## src/rtl/transmit_cgrundey_pkg.sv

```systemverilog
// Shared types and constants for the transmit frame builder.
package transmit_cgrundey_pkg;

    localparam int unsigned BIN_W        = 6;
    localparam int unsigned FRAME_W      = 12;
    localparam int unsigned MAX_VAL      = 39;
    localparam int unsigned SHIFT_CYCLES = 6;
    localparam int unsigned CNT_W        = 3;
    localparam int unsigned TENS_W       = 3;
    localparam int unsigned TENS_FRAME_W = 2;
    localparam int unsigned UNITS_W      = 4;
    localparam int unsigned WORK_W       = TENS_W + UNITS_W + BIN_W;

    typedef enum logic [1:0] {
        IDLE  = 2'd0,
        SHIFT = 2'd1,
        HOLD  = 2'd2
    } state_e;

    // Double-dabble working vector, shifted left as one unit.
    typedef struct packed {
        logic [TENS_W-1:0]  tens;
        logic [UNITS_W-1:0] units;
        logic [BIN_W-1:0]   bin;
    } work_t;

    // Outgoing frame payload.
    typedef struct packed {
        logic [BIN_W-1:0]        bin;
        logic [TENS_FRAME_W-1:0] tens;
        logic [UNITS_W-1:0]      units;
    } frame_t;

    function automatic logic in_range(input logic [BIN_W-1:0] v);
        return v <= BIN_W'(MAX_VAL);
    endfunction

endpackage

```

## src/rtl/transmit_cgrundey_if.sv

```systemverilog
// Upstream value handshake and downstream frame handshake of the transmit frame builder.
// err_inject exists only when TX_ERR_INJECT_EN is defined.
interface transmit_cgrundey_if;
    import transmit_cgrundey_pkg::*;

    logic [BIN_W-1:0]   data_in;
    logic               data_valid;
    logic               data_ready;
    logic [FRAME_W-1:0] frame_out;
    logic               frame_valid;
    logic               frame_ack;
    logic               range_err;
`ifdef TX_ERR_INJECT_EN
    logic               err_inject;
`endif

    modport master (
`ifdef TX_ERR_INJECT_EN
        output err_inject,
`endif
        output data_in, data_valid, frame_ack,
        input  data_ready, frame_out, frame_valid, range_err
    );

    modport slave (
`ifdef TX_ERR_INJECT_EN
        input  err_inject,
`endif
        input  data_in, data_valid, frame_ack,
        output data_ready, frame_out, frame_valid, range_err
    );

endinterface

```

## src/rtl/transmit_cgrundey_dabble_step.sv

```systemverilog
// One double-dabble iteration: add-3 correction on units, then one-bit left shift.
module dabble_step_cgrundey
    import transmit_cgrundey_pkg::*;
(
    input  work_t work,
    output work_t work_next_c
);

    work_t corr;

    always_comb begin
        corr = work;
        if (work.units >= UNITS_W'(5)) begin
            corr.units = work.units + UNITS_W'(3);
        end
        work_next_c = {corr[WORK_W-2:0], 1'b0};
        // Tens MSB is sticky; it never sets for in-range inputs.
        work_next_c.tens[TENS_W-1] = corr.tens[TENS_W-1] | corr.tens[TENS_W-2];
    end

endmodule

```

## src/rtl/transmit_cgrundey.sv

```systemverilog
// Transmit frame builder: binary 0..39 -> {binary, BCD} frame via a 6-cycle double-dabble.
// Build macro TX_ERR_INJECT_EN adds err_inject, which flips frame bit 6 of the tagged frame.
module transmit_cgrundey
    import transmit_cgrundey_pkg::*;
(
    input logic          clk,
    input logic          rst_n,
    transmit_cgrundey_if.slave bus
);

    localparam logic [CNT_W-1:0] LAST_ITER = CNT_W'(SHIFT_CYCLES - 1);

    state_e           state_q, state_d;
    logic [CNT_W-1:0] cnt_q, cnt_d;
    work_t            work_q, work_d, work_step_c;
    logic [BIN_W-1:0] bin_q, bin_d;
    frame_t           frame_q, frame_d;
    logic             valid_q, valid_d;
    logic             rerr_q, rerr_d;
`ifdef TX_ERR_INJECT_EN
    logic             inj_q, inj_d;
`endif

    dabble_step_cgrundey u_step (
        .work        (work_q),
        .work_next_c (work_step_c)
    );

    always_ff @(posedge clk or negedge rst_n) begin
        if (!rst_n) begin
            state_q <= IDLE;
            cnt_q   <= '0;
            work_q  <= '0;
            bin_q   <= '0;
            frame_q <= '0;
            valid_q <= 1'b0;
            rerr_q  <= 1'b0;
`ifdef TX_ERR_INJECT_EN
            inj_q   <= 1'b0;
`endif
        end else begin
            state_q <= state_d;
            cnt_q   <= cnt_d;
            work_q  <= work_d;
            bin_q   <= bin_d;
            frame_q <= frame_d;
            valid_q <= valid_d;
            rerr_q  <= rerr_d;
`ifdef TX_ERR_INJECT_EN
            inj_q   <= inj_d;
`endif
        end
    end

    // Next-state and datapath; range_err is a single-cycle pulse by default.
    always_comb begin
        state_d = state_q;
        cnt_d   = cnt_q;
        work_d  = work_q;
        bin_d   = bin_q;
        frame_d = frame_q;
        valid_d = valid_q;
        rerr_d  = 1'b0;
`ifdef TX_ERR_INJECT_EN
        inj_d   = inj_q;
`endif

        unique case (state_q)
            IDLE: begin
                if (bus.data_valid) begin
                    if (in_range(bus.data_in)) begin
                        work_d.tens  = '0;
                        work_d.units = '0;
                        work_d.bin   = bus.data_in;
                        bin_d        = bus.data_in;
                        cnt_d        = '0;
                        state_d      = SHIFT;
`ifdef TX_ERR_INJECT_EN
                        inj_d        = bus.err_inject;
`endif
                    end else begin
                        rerr_d = 1'b1;
                    end
                end
            end

            SHIFT: begin
                work_d = work_step_c;
                cnt_d  = cnt_q + CNT_W'(1);
                if (cnt_q == LAST_ITER) begin
                    frame_d.bin   = bin_q;
                    frame_d.tens  = work_step_c.tens[TENS_FRAME_W-1:0];
                    frame_d.units = work_step_c.units;
`ifdef TX_ERR_INJECT_EN
                    frame_d.bin[0] = bin_q[0] ^ inj_q;
`endif
                    cnt_d   = '0;
                    valid_d = 1'b1;
                    state_d = HOLD;
                end
            end

            HOLD: begin
                if (bus.frame_ack) begin
                    valid_d = 1'b0;
                    state_d = IDLE;
                end
            end

            default: begin
                state_d = IDLE;
                valid_d = 1'b0;
            end
        endcase
    end

    assign bus.data_ready  = (state_q == IDLE);
    assign bus.frame_out   = frame_q;
    assign bus.frame_valid = valid_q;
    assign bus.range_err   = rerr_q;

endmodule

```

## src/flat_wrapper.sv

```systemverilog
// flat-port wrapper written by rule: the top's interface ports become plain ports
module transmit_cgrundey_flat import transmit_cgrundey_pkg::*;
  (clk, rst_n, bus_data_in, bus_data_valid, bus_frame_ack, bus_data_ready, bus_frame_out, bus_frame_valid, bus_range_err);
  transmit_cgrundey_if bus_i ();
  input logic clk;
  input logic rst_n;
  input wire logic [$bits(bus_i.data_in)-1:0] bus_data_in;
  input wire logic [$bits(bus_i.data_valid)-1:0] bus_data_valid;
  input wire logic [$bits(bus_i.frame_ack)-1:0] bus_frame_ack;
  output wire logic [$bits(bus_i.data_ready)-1:0] bus_data_ready;
  output wire logic [$bits(bus_i.frame_out)-1:0] bus_frame_out;
  output wire logic [$bits(bus_i.frame_valid)-1:0] bus_frame_valid;
  output wire logic [$bits(bus_i.range_err)-1:0] bus_range_err;
  assign bus_i.data_in = bus_data_in;
  assign bus_i.data_valid = bus_data_valid;
  assign bus_i.frame_ack = bus_frame_ack;
  assign bus_data_ready = bus_i.data_ready;
  assign bus_frame_out = bus_i.frame_out;
  assign bus_frame_valid = bus_i.frame_valid;
  assign bus_range_err = bus_i.range_err;
  transmit_cgrundey u_core (.clk(clk), .rst_n(rst_n), .bus(bus_i));
endmodule
```

## config.mk

```make
export PLATFORM = asap7
export DESIGN_NAME = transmit_cgrundey_flat
export DESIGN_NICKNAME = d
export VERILOG_FILES = /design/src/rtl/transmit_cgrundey_pkg.sv /design/src/rtl/transmit_cgrundey_if.sv /design/src/rtl/transmit_cgrundey_dabble_step.sv /design/src/rtl/transmit_cgrundey.sv /design/src/flat_wrapper.sv
export SDC_FILE = /design/constraint.sdc
export NUM_CORES = 1
export LEC_CHECK = 0
export BUFFER_PORTS_ARGS = -buffer_cell BUFx2_ASAP7_75t_R
export CORE_UTILIZATION = 57
export CORNER = TC
export DETAILED_ROUTE_END_ITERATION = 16
export GPL_ROUTABILITY_DRIVEN = 0
export HOLD_SLACK_MARGIN = 2.0
export PLACE_DENSITY_LB_ADDON = 0.12
export RECOVER_POWER = 50
export SETUP_SLACK_MARGIN = 15.0
export SYNTH_ARGS = -nofsm -noshare
export SYNTH_HDL_FRONTEND = slang
export SYNTH_SLANG_ARGS = --single-unit
```

## constraint.sdc

```tcl
# times in ps, capacitances in fF
create_clock -name clk -period 340 [get_ports clk]
set_input_delay 51 -clock clk [delete_from_list [all_inputs] [get_ports clk]]
set_output_delay 51 -clock clk [all_outputs]
set_load 0.5 [all_outputs]
```

==> flow_summary_export.csv, run 1 <==
group,metric,value,unit
status,run_status,"complete, no violations",
finish,drive_gt1_share,28.3,%
power_and_ir_drop,total_leakage_power,17.6,nW
cts,clockRootBuffer,"BUFx2",
yosys,yosysSeqAreaShare,54.5,%
worst_setup_path,path_class,"reg -> reg",
worst_setup_path,crit_fanout,12,
timing,final_max_slew_viol_count,0,
timing,worst_pin_slew,156,ps
route,routedWlPerCell,1.44,um
route,drc,0,
timing,min_period_over_period,84.9,%
timing,fmax,3460,MHz
cts,clock_path_buffers,2,
finish,fill_cells,235,
worst_setup_path,r2r_slack,51,ps
placement,post-place-cells,266,
floorplanning,die_x,8.63,um
worst_setup_path,required,385,ps
finish,multiInputGateArea,9.54,um^2
worst_setup_path,cp-end-kind,"flop",
floorplanning,start_util,58.7,%
global_routing,grt_pass1_wl,684,um
timing,rsz0062_at_grt,"no",
yosys,netlist_instances,163,
finish,n_antenna_cell,0,
min_path,hp-start,"bus_data_in[0]",
timing,setup_tns,0,ps
power_and_ir_drop,ir_drop,3190,uV
finish,fin_util,70.4,%
floorplanning,core-area,42.7,um^2
route,num_vias,1624,
cts,cts_resized,0,
yosys,synth_cell_types,27,
floorplanning,rows,24,
cts,clock_latency,53,ps
power_and_ir_drop,power.density,19300,nW/um^2
cts,hold_buffers,0,
worst_setup_path,timing.rr.start,"u_core.state_q[0]",
global_routing,grt_pass1_vias,1468,
cts,clk_pin_slew,32,ps
yosys,synth_seq_cells,36,
min_path,hold_path.class,"in -> reg",
finish,layout.nets,235,
cts,cts.sinks,36,
timing,min_period,289,ps
power_and_ir_drop,finalPower,0.579,mW
timing,relSlewSlack,51.3,%
finish,finalNonFillerCells,274,
finish,area_growth,19.8,%
worst_setup_path,setup.worst_path.start,"u_core.state_q[0]",
cts,cts_tree,"built",
placement,dp_worst_setup_slack,59.9,ps
route,drt-initial-drc-count,23,
global_routing,track_usage,7.02,%
global_routing,grt_overflow_total,0,
cts,cts_setup_buffers,0,
placement,post-dp-hpwl,307,um
floorplanning,die_h,8.63,um
timing,worst_slack,51.4,ps
placement,portBuffers,24,
route,routed_wl,394,um
job,cap_violations,0,
cts,h-tree-depth,2,
route,viasPerCell,5.93,
timing,setup_viol,0,
route,dr.pass1.iters,3,
yosys,synth_warnings,1,
timing,skew,5.71,ps
cts,numCtsBuffers,5,
floorplanning,die_area,74.5,um^2
yosys,syn_area,25.1,um^2
worst_setup_path,cp_data_arrival_time,334,ps
timing,finalHoldViolCount,0,
floorplanning,io_pins,25,
finish,regArea,13.6,um^2
route,ant_nets,0,
yosys,syn_area_per_cell,0.154,um^2
worst_setup_path,cp-start-kind,"flop",
global_routing,grt_max_degree,37,
-- through the flow --
| stage | cell area [um^2] | hold WS, ps |
|---|---|---|
| detailed placement | 29.3 | 58.4 |
| CTS | 30.0 | 14.8 |
| global placement | 29.3 | 57.8 |
| finish | 30.0 | 15.4 |
| global route | 30.0 | 11.9 |
| floorplan | 26.6 | 29.8 |
-- worst max-delay path, stage by stage (launching register included) --
cell         delay [ps]
DFFASRHQNx1          98
OA211x2              64
AOI211x1             61
OA211x2              47
AOI21x1              10
-- placed cells by master, fill, tap and decap left out, drive strengths merged, types with 2 or more instances in the layout --
| cell | count |
|---|---|
| AND2 | 5 |
| OA21 | 13 |
| BUF | 33 |
| AOI21 | 9 |
| AND3 | 3 |
| INV | 29 |
| OR3 | 7 |
| OAI22 | 5 |
| DFFASRHQN | 36 |
| TIEHI | 36 |
| NAND2 | 13 |
| OA211 | 8 |
| NOR2 | 6 |
| AO21 | 13 |
| AO32 | 2 |
-- flip-flops by register name (all words and copies together) (netlist names) --
register,count
u_core.bus.frame_valid,1
u_core.bus.frame_out,12
u_core.bus.range_err,1
u_core.state_q,2
u_core.work_q,11
u_core.bin_q,6
u_core.cnt_q,3
-- synth_stat cells --
master | count | area [um^2]
BUFx6f | 1 | 0.146
AND2x2 | 5 | 0.437
OA211x2 | 8 | 0.933
OAI22x1 | 5 | 0.729
AOI22x1 | 1 | 0.146
OR3x1 | 7 | 0.612
AND3x1 | 3 | 0.262
XNOR2x2 | 1 | 0.160
OA21x2 | 13 | 1.33
AND5x1 | 1 | 0.117
AO211x2 | 1 | 0.233
AO32x1 | 2 | 0.233
BUFx4f | 1 | 0.117
AOI21x1 | 9 | 1.05
BUFx2 | 1 | 0.0729
AO21x1 | 13 | 1.14
AOI211x1 | 1 | 0.175
NOR2x1 | 6 | 0.525
NAND2x1 | 13 | 1.14
OR5x1 | 1 | 0.117
OAI21x1 | 1 | 0.117
OR2x2 | 1 | 0.0875
BUFx3 | 3 | 0.262
INVx2 | 1 | 0.0583
TIEHIx1 | 1 | 0.0437
DFFASRHQNx1 | 36 | 13.6
INVx1 | 27 | 1.18
-- metal layers --
metal / GRT usage (%) / wire length [um] / vias to the layer above
M7: 0 / 0 / -
M6: 0 / 0 / 0
M5: 2.34 / 14 / 0
M4: 2.61 / 36 / 17
M3: 13.7 / 197 / 98
M2: 15.8 / 145 / 878
M1: - / - / 631
-- path summary, 6_finish.rpt --
path	endpoint	cells after the start
worst max-delay path	u_core.work_q[3]	4
worst min-delay path	u_core.bin_q[0]	2
worst max register to register	u_core.work_q[3]	4
worst min register to register	u_core.work_q[4]	1
max in group asynchronous	u_core.bus.frame_out[4]	1
min in group asynchronous	u_core.bus.frame_out[1]	1
-- logic make-up (layout without fill, tap and decap cells) --
kind of cell | count (synthesis) | after routing | synth area share [%]
compound gates | 54 | 54 | 24.3
simple gates | 37 | 37 | 13.1
flops | 36 | 36 | 54.5
buf+inv | 34 | 62 | 7.33
other cells | 1 | 36 | 0.175
xor+xnor | 1 | 1 | 0.640
-- layout make-up --
class | count | area share [%]
Inverter | 28 | 4.13
Timing Repair Buffer | 26 | 6.41
Clock buffer | 7 | 2.14
Multi-Input combinational cell | 92 | 31.7
Tie cell | 36 | 5.24
Clock inverter | 1 | 0.243
Tap cell | 48 | 4.66
Sequential cell | 36 | 45.4
-- power by group --
| group | leakage (nW) | internal (mW) | total [mW] | switching (mW) |
|---|---|---|---|---|
| combinational | 10.7 | 0.133 | 0.253 | 0.120 |
| sequential | 6.20 | 0.204 | 0.254 | 0.0497 |
| clock | 0.793 | 0.0313 | 0.0714 | 0.0401 |
No activity file was read; power rests on OpenSTA's default activity.
==> run 2: changes to the inputs <==
==> constraint.sdc (replaced) <==
# times in ps, capacitances in fF
create_clock -name clk -period 280 [get_ports clk]
set_input_delay 42 -clock clk [delete_from_list [all_inputs] [get_ports clk]]
set_output_delay 42 -clock clk [all_outputs]
set_load 0.5 [all_outputs]
==> run 2 against run 1 <==
Net effect:
- via count increased by 2.6%
- non-clock buffer count is 5 higher
- critical path type unchanged
- routed wire length increased by 5.3%
- worst setup slack worse by 31 ps
- worst hold slack got worse by 10 ps
- final cell count up 1.8%
==> flow_summary_export.csv, run 2 (synthesized netlist as in run 1, its figures left out) <==
group,metric,value,unit
status,run_status,"complete, no violations",
worst_setup_path,critPathTopFamily,"compound AO/OA/AOI/OAI gates",
timing,fmax,3850,MHz
worst_setup_path,r2r_end,"u_core.cnt_q[2]",
job,cap_violations,0,
power_and_ir_drop,finalPower,0.720,mW
placement,post-dp-hpwl,315,um
worst_setup_path,cp-end-kind,"flop",
placement,portBuffers,24,
min_path,hold_path.class,"in -> reg",
finish,final_cell_mix,"36 x DFFASRHQNx1, 36 x TIEHIx1, 31 x BUFx2",
cts,clk_pin_slew,35,ps
min_path,holdPathStages,2,
power_and_ir_drop,total_leakage_power,18.3,nW
timing,min_period,259,ps
cts,clockRootBuffer,"BUFx2",
floorplanning,core-area,42.7,um^2
worst_setup_path,endpoint,"u_core.cnt_q[2]",
worst_setup_path,cp-start-kind,"flop",
finish,layout.nets,240,
route,drt-initial-drc-count,16,
power_and_ir_drop,power.density,23600,nW/um^2
global_routing,grt_overflow_total,0,
route,ant_nets,0,
global_routing,track_usage,7.21,%
worst_setup_path,crit_buf_inv,0,
route,dr.pass1.iters,4,
route,drc,0,
timing,relSlewSlack,53.0,%
cts,cts.sinks,36,
floorplanning,rows,24,
worst_setup_path,cp_slowest_stage_delay,92,ps
timing,setup_tns,0,ps
timing,hold_slack,5.07,ps
worst_setup_path,crit_fanout,10,
worst_setup_path,r2r_slack,21,ps
worst_setup_path,cp_data_arrival_time,306,ps
route,num_vias,1666,
route,routed_wl,415,um
worst_setup_path,timing.rr.start,"u_core.state_q[0]",
finish,largest_reg_flops,12,
timing,final_max_slew_viol_count,0,
cts,cts_tree,"built",
route,routedWlPerCell,1.49,um
floorplanning,die_area,74.5,um^2
timing,finalHoldViolCount,0,
worst_setup_path,crit_cells,4,
route,viasPerCell,5.97,
timing,worst_pin_slew,150,ps
timing,rsz0062_at_grt,"no",
power_and_ir_drop,ir_drop,4170,uV
finish,n_antenna_cell,0,
floorplanning,die_h,8.63,um
cts,clock_latency,52,ps
worst_setup_path,worst-r2r-cell-count,4,
worst_setup_path,setup.worst_path.start,"u_core.state_q[0]",
floorplanning,start_util,58.7,%
finish,final_area,30.5,um^2
global_routing,grt_max_degree,37,
global_routing,grt_pass1_vias,1523,
floorplanning,io_pins,25,
finish,area_growth,21.8,%
timing,setup_viol,0,
cts,numCtsBuffers,5,
worst_setup_path,worstPathCellList,"OA211x2 > AO211x2 > AO21x1 > AO32x1",
cts,clock_path_buffers,2,
worst_setup_path,cpMaxStageDelayCell,"DFFASRHQNx1",
timing,skew,5.05,ps
global_routing,grt_pass1_wl,694,um
cts,h-tree-depth,2,
finish,drive_gt1_share,29.9,%
timing,min_period_over_period,92.7,%
placement,place_area,29.6,um^2
worst_setup_path,path_class,"reg -> reg",
worst_setup_path,required,327,ps
floorplanning,die_x,8.63,um
run 2: where the power goes:
| part | internal, mW | switching [mW] |
|---|---|---|
| clock network | 0.0380 | 0.0490 |
| logic | 0.173 | 0.153 |
| registers | 0.248 | 0.0595 |
| total | 0.459 | 0.261 |
run 2: worst min path at each step:
| stage | from | endpoint | slack [ps] |
|---|---|---|---|
| after floorplan | rst_n | u_core.bin_q[0] | 21 |
| after global placement | u_core.work_q[4] | u_core.work_q[4] | 58 |
| after detailed placement | u_core.work_q[4] | u_core.work_q[4] | 58 |
| after CTS | bus_data_in[0] | u_core.bin_q[0] | 5 |
| after global routing | bus_data_in[0] | u_core.bin_q[0] | 3 |
| final | bus_data_in[0] | u_core.bin_q[0] | 5 |
run 2: metrics by stage:
stage	cells	setup WS, ps	utilization [%]
global placement	268	26.1	69.2
finish	279	20.6	71.5
detailed placement	268	21.9	69.2
global route	279	16.2	71.5
floorplan	198	38.0	-
CTS	276	16.3	70.9
run 2: layout make-up:
cell class | instances | area [um^2]
Sequential cell | 36 | 13.6
Fill cell | 209 | 12.2
Multi-Input combinational cell | 92 | 9.54
Timing Repair Buffer | 31 | 2.41
Tie cell | 36 | 1.57
Tap cell | 48 | 1.40
Inverter | 28 | 1.24
Clock buffer | 7 | 0.642
Clock inverter | 1 | 0.0729
run 2: per-layer routing:
metal | wire (um) | up-vias | global-route usage (%)
M1 | - | 641 | -
M2 | 157 | 899 | 16.4
M3 | 207 | 106 | 13.8
M4 | 34 | 20 | 2.18
M5 | 15 | 0 | 3.02
M6 | 0 | 0 | 0
M7 | 0 | - | 0
run 2: what timing repair did:
action,4_1_cts,5_1_grt
endpoints found under the hold margin,0,1
resized for setup,0,0
hold buffers,0,1
endpoints found under the setup margin,0,9
setup buffers,0,2
==> run 3: changes to the inputs <==
--- a/config.mk
+++ b/config.mk
@@ -6,7 +6,7 @@
 export NUM_CORES = 1
 export LEC_CHECK = 0
 export BUFFER_PORTS_ARGS = -buffer_cell BUFx2_ASAP7_75t_R
-export CORE_UTILIZATION = 57
+export CORE_UTILIZATION = 62
 export CORNER = TC
 export DETAILED_ROUTE_END_ITERATION = 16
 export GPL_ROUTABILITY_DRIVEN = 0
==> constraint.sdc (replaced) <==
# times in ps, capacitances in fF
create_clock -name clk -period 310 [get_ports clk]
set_input_delay 46.5 -clock clk [delete_from_list [all_inputs] [get_ports clk]]
set_output_delay 46.5 -clock clk [all_outputs]
set_load 0.5 [all_outputs]
==> run 3 against run 2 <==
Net effect:
- maximum frequency down 2.0%
- flip-flop and latch count stayed put
- final cell count is 2.2% lower
- die area shrank 6.2%
- critical endpoint is now u_core.bus.frame_out[0]
==> flow_summary_export.csv, run 3 (synthesized netlist as in run 1, its figures left out) <==
group,metric,value,unit
power_and_ir_drop,total_leakage_power,17.7,nW
cts,cts_tree,"built",
route,wl_m2,142,um
global_routing,track_usage,7.72,%
cts,numCtsBuffers,5,
floorplanning,core-area,39.2,um^2
worst_setup_path,path_class,"reg -> reg",
min_path,whs_endpoint,"u_core.bin_q[2]",
placement,dp_worst_setup_slack,51.2,ps
worst_setup_path,cp_data_arrival_time,302,ps
worst_setup_path,cp_slowest_stage_delay,84,ps
power_and_ir_drop,finalPower,0.642,mW
route,drt-initial-drc-count,16,
worst_setup_path,r2r_slack,45,ps
placement,post-dp-hpwl,302,um
timing,relSlewSlack,52.2,%
worst_setup_path,cp-start-kind,"flop",
finish,multiInputGateArea,9.54,um^2
finish,layout.nets,236,
timing,skew,5.68,ps
power_and_ir_drop,power.density,21400,nW/um^2
timing,min_period,265,ps
min_path,hp-start,"bus_data_in[2]",
timing,final_max_slew_viol_count,0,
finish,largest_reg_flops,12,
route,viasPerCell,6.29,
worst_setup_path,critPathTopFamily,"flip-flops",
floorplanning,io_pins,25,
finish,final_cell_mix,"36 x DFFASRHQNx1, 36 x TIEHIx1, 30 x BUFx2",
worst_setup_path,crit_fanout,18,
cts,clock_latency,54,ps
placement,place_area,29.3,um^2
min_path,hold_path.class,"in -> reg",
route,dr.pass1.iters,2,
worst_setup_path,cp-end-kind,"flop",
cts,cts_setup_buffers,0,
global_routing,grt_pass1_vias,1537,
route,drc,0,
global_routing,grt_overflow_total,0,
timing,fmax,3780,MHz
route,routedWlPerCell,1.51,um
worst_setup_path,worstPathCellList,"INVx1 > AND5x1 > BUFx3 > OA21x2",
global_routing,grt_pass1_wl,680,um
power_and_ir_drop,ir_drop,6630,uV
cts,h-tree-depth,2,
route,wl_m4,40,um
timing,finalHoldViolCount,0,
worst_setup_path,crit_buf_inv,2,
global_routing,grt_max_degree,37,
finish,drive_gt1_share,28.6,%
cts,clk_pin_slew,37,ps
timing,min_period_over_period,85.4,%
finish,final_area,30.1,um^2
route,ant_nets,0,
worst_setup_path,cpMaxStageDelayCell,"DFFASRHQNx1",
floorplanning,die_h,8.36,um
timing,rsz0062_at_grt,"no",
worst_setup_path,worst-r2r-cell-count,4,
finish,regArea,13.6,um^2
finish,n_antenna_cell,0,
cts,clockRootBuffer,"BUFx2",
cts,hold_buffers,0,
cts,cts.sinks,36,
route,num_vias,1716,
worst_setup_path,required,347,ps
timing,setup_viol,0,
job,cap_violations,0,
route,routed_wl,411,um
timing,setup_tns,0,ps
floorplanning,die_x,8.36,um
floorplanning,rows,23,
timing,worst_pin_slew,153,ps
worst_setup_path,timing.rr.start,"u_core.state_q[0]",
worst_setup_path,r2r_end,"u_core.bus.frame_out[0]",
placement,portBuffers,24,
route,wl_m3,214,um
timing,worst_slack,45.3,ps
cts,cts_resized,0,
floorplanning,die_area,69.9,um^2
finish,area_growth,20.0,%
min_path,holdPathStages,2,
status,run_status,"complete, no violations",
floorplanning,start_util,63.9,%
finish,fill_cells,178,
finish,fin_util,76.6,%
cts,clock_path_buffers,2,
[run 3: where the power goes]
group	total, mW	internal (mW)	switching (mW)
Combinational	0.288	0.148	0.139
Sequential	0.273	0.224	0.0497
Clock	0.0811	0.0328	0.0483
[run 3: layout make-up]
type                       count  area share, %
clock buffer                   6           1.89
clock inverter                 2          0.533
inverter                      28           4.12
multi-input combinational     92           31.7
sequential                    36           45.4
tap                           46           4.46
tie                           36           5.24
timing repair buffer          27           6.64
[run 3: metrics by stage]
step / cells / hold WS [ps]
final: 273 / 7.96
after CTS: 273 / 7.69
after global placement: 265 / 57.1
after detailed placement: 265 / 58.1
after global routing: 273 / 4.16
after floorplan: 198 / 25.3
[run 3: routing by layer]
layer / part of all wire [%] / vias to the layer above / track usage (%)
M4: 9.7 / 20 / 2.96
M5: 3.4 / 0 / 2.41
M7: 0 / - / 0
M1: - / 633 / -
M6: 0 / 0 / 0
M2: 35 / 953 / 16.8
M3: 52 / 110 / 15.8
[run 3: worst max-delay path by stage]
stage / from / to / slack (ps) / cells after the start
final: u_core.state_q[0] / u_core.bus.frame_out[0] / 45 / 4
after global routing: u_core.state_q[0] / u_core.bus.frame_out[0] / 38 / 4
after CTS: u_core.state_q[0] / u_core.bus.frame_out[0] / 48 / 4
after detailed placement: u_core.state_q[0] / u_core.work_q[2] / 51 / 4
after global placement: u_core.state_q[0] / u_core.work_q[1] / 56 / 4
after floorplan: u_core.state_q[0] / u_core.work_q[5] / 68 / 4
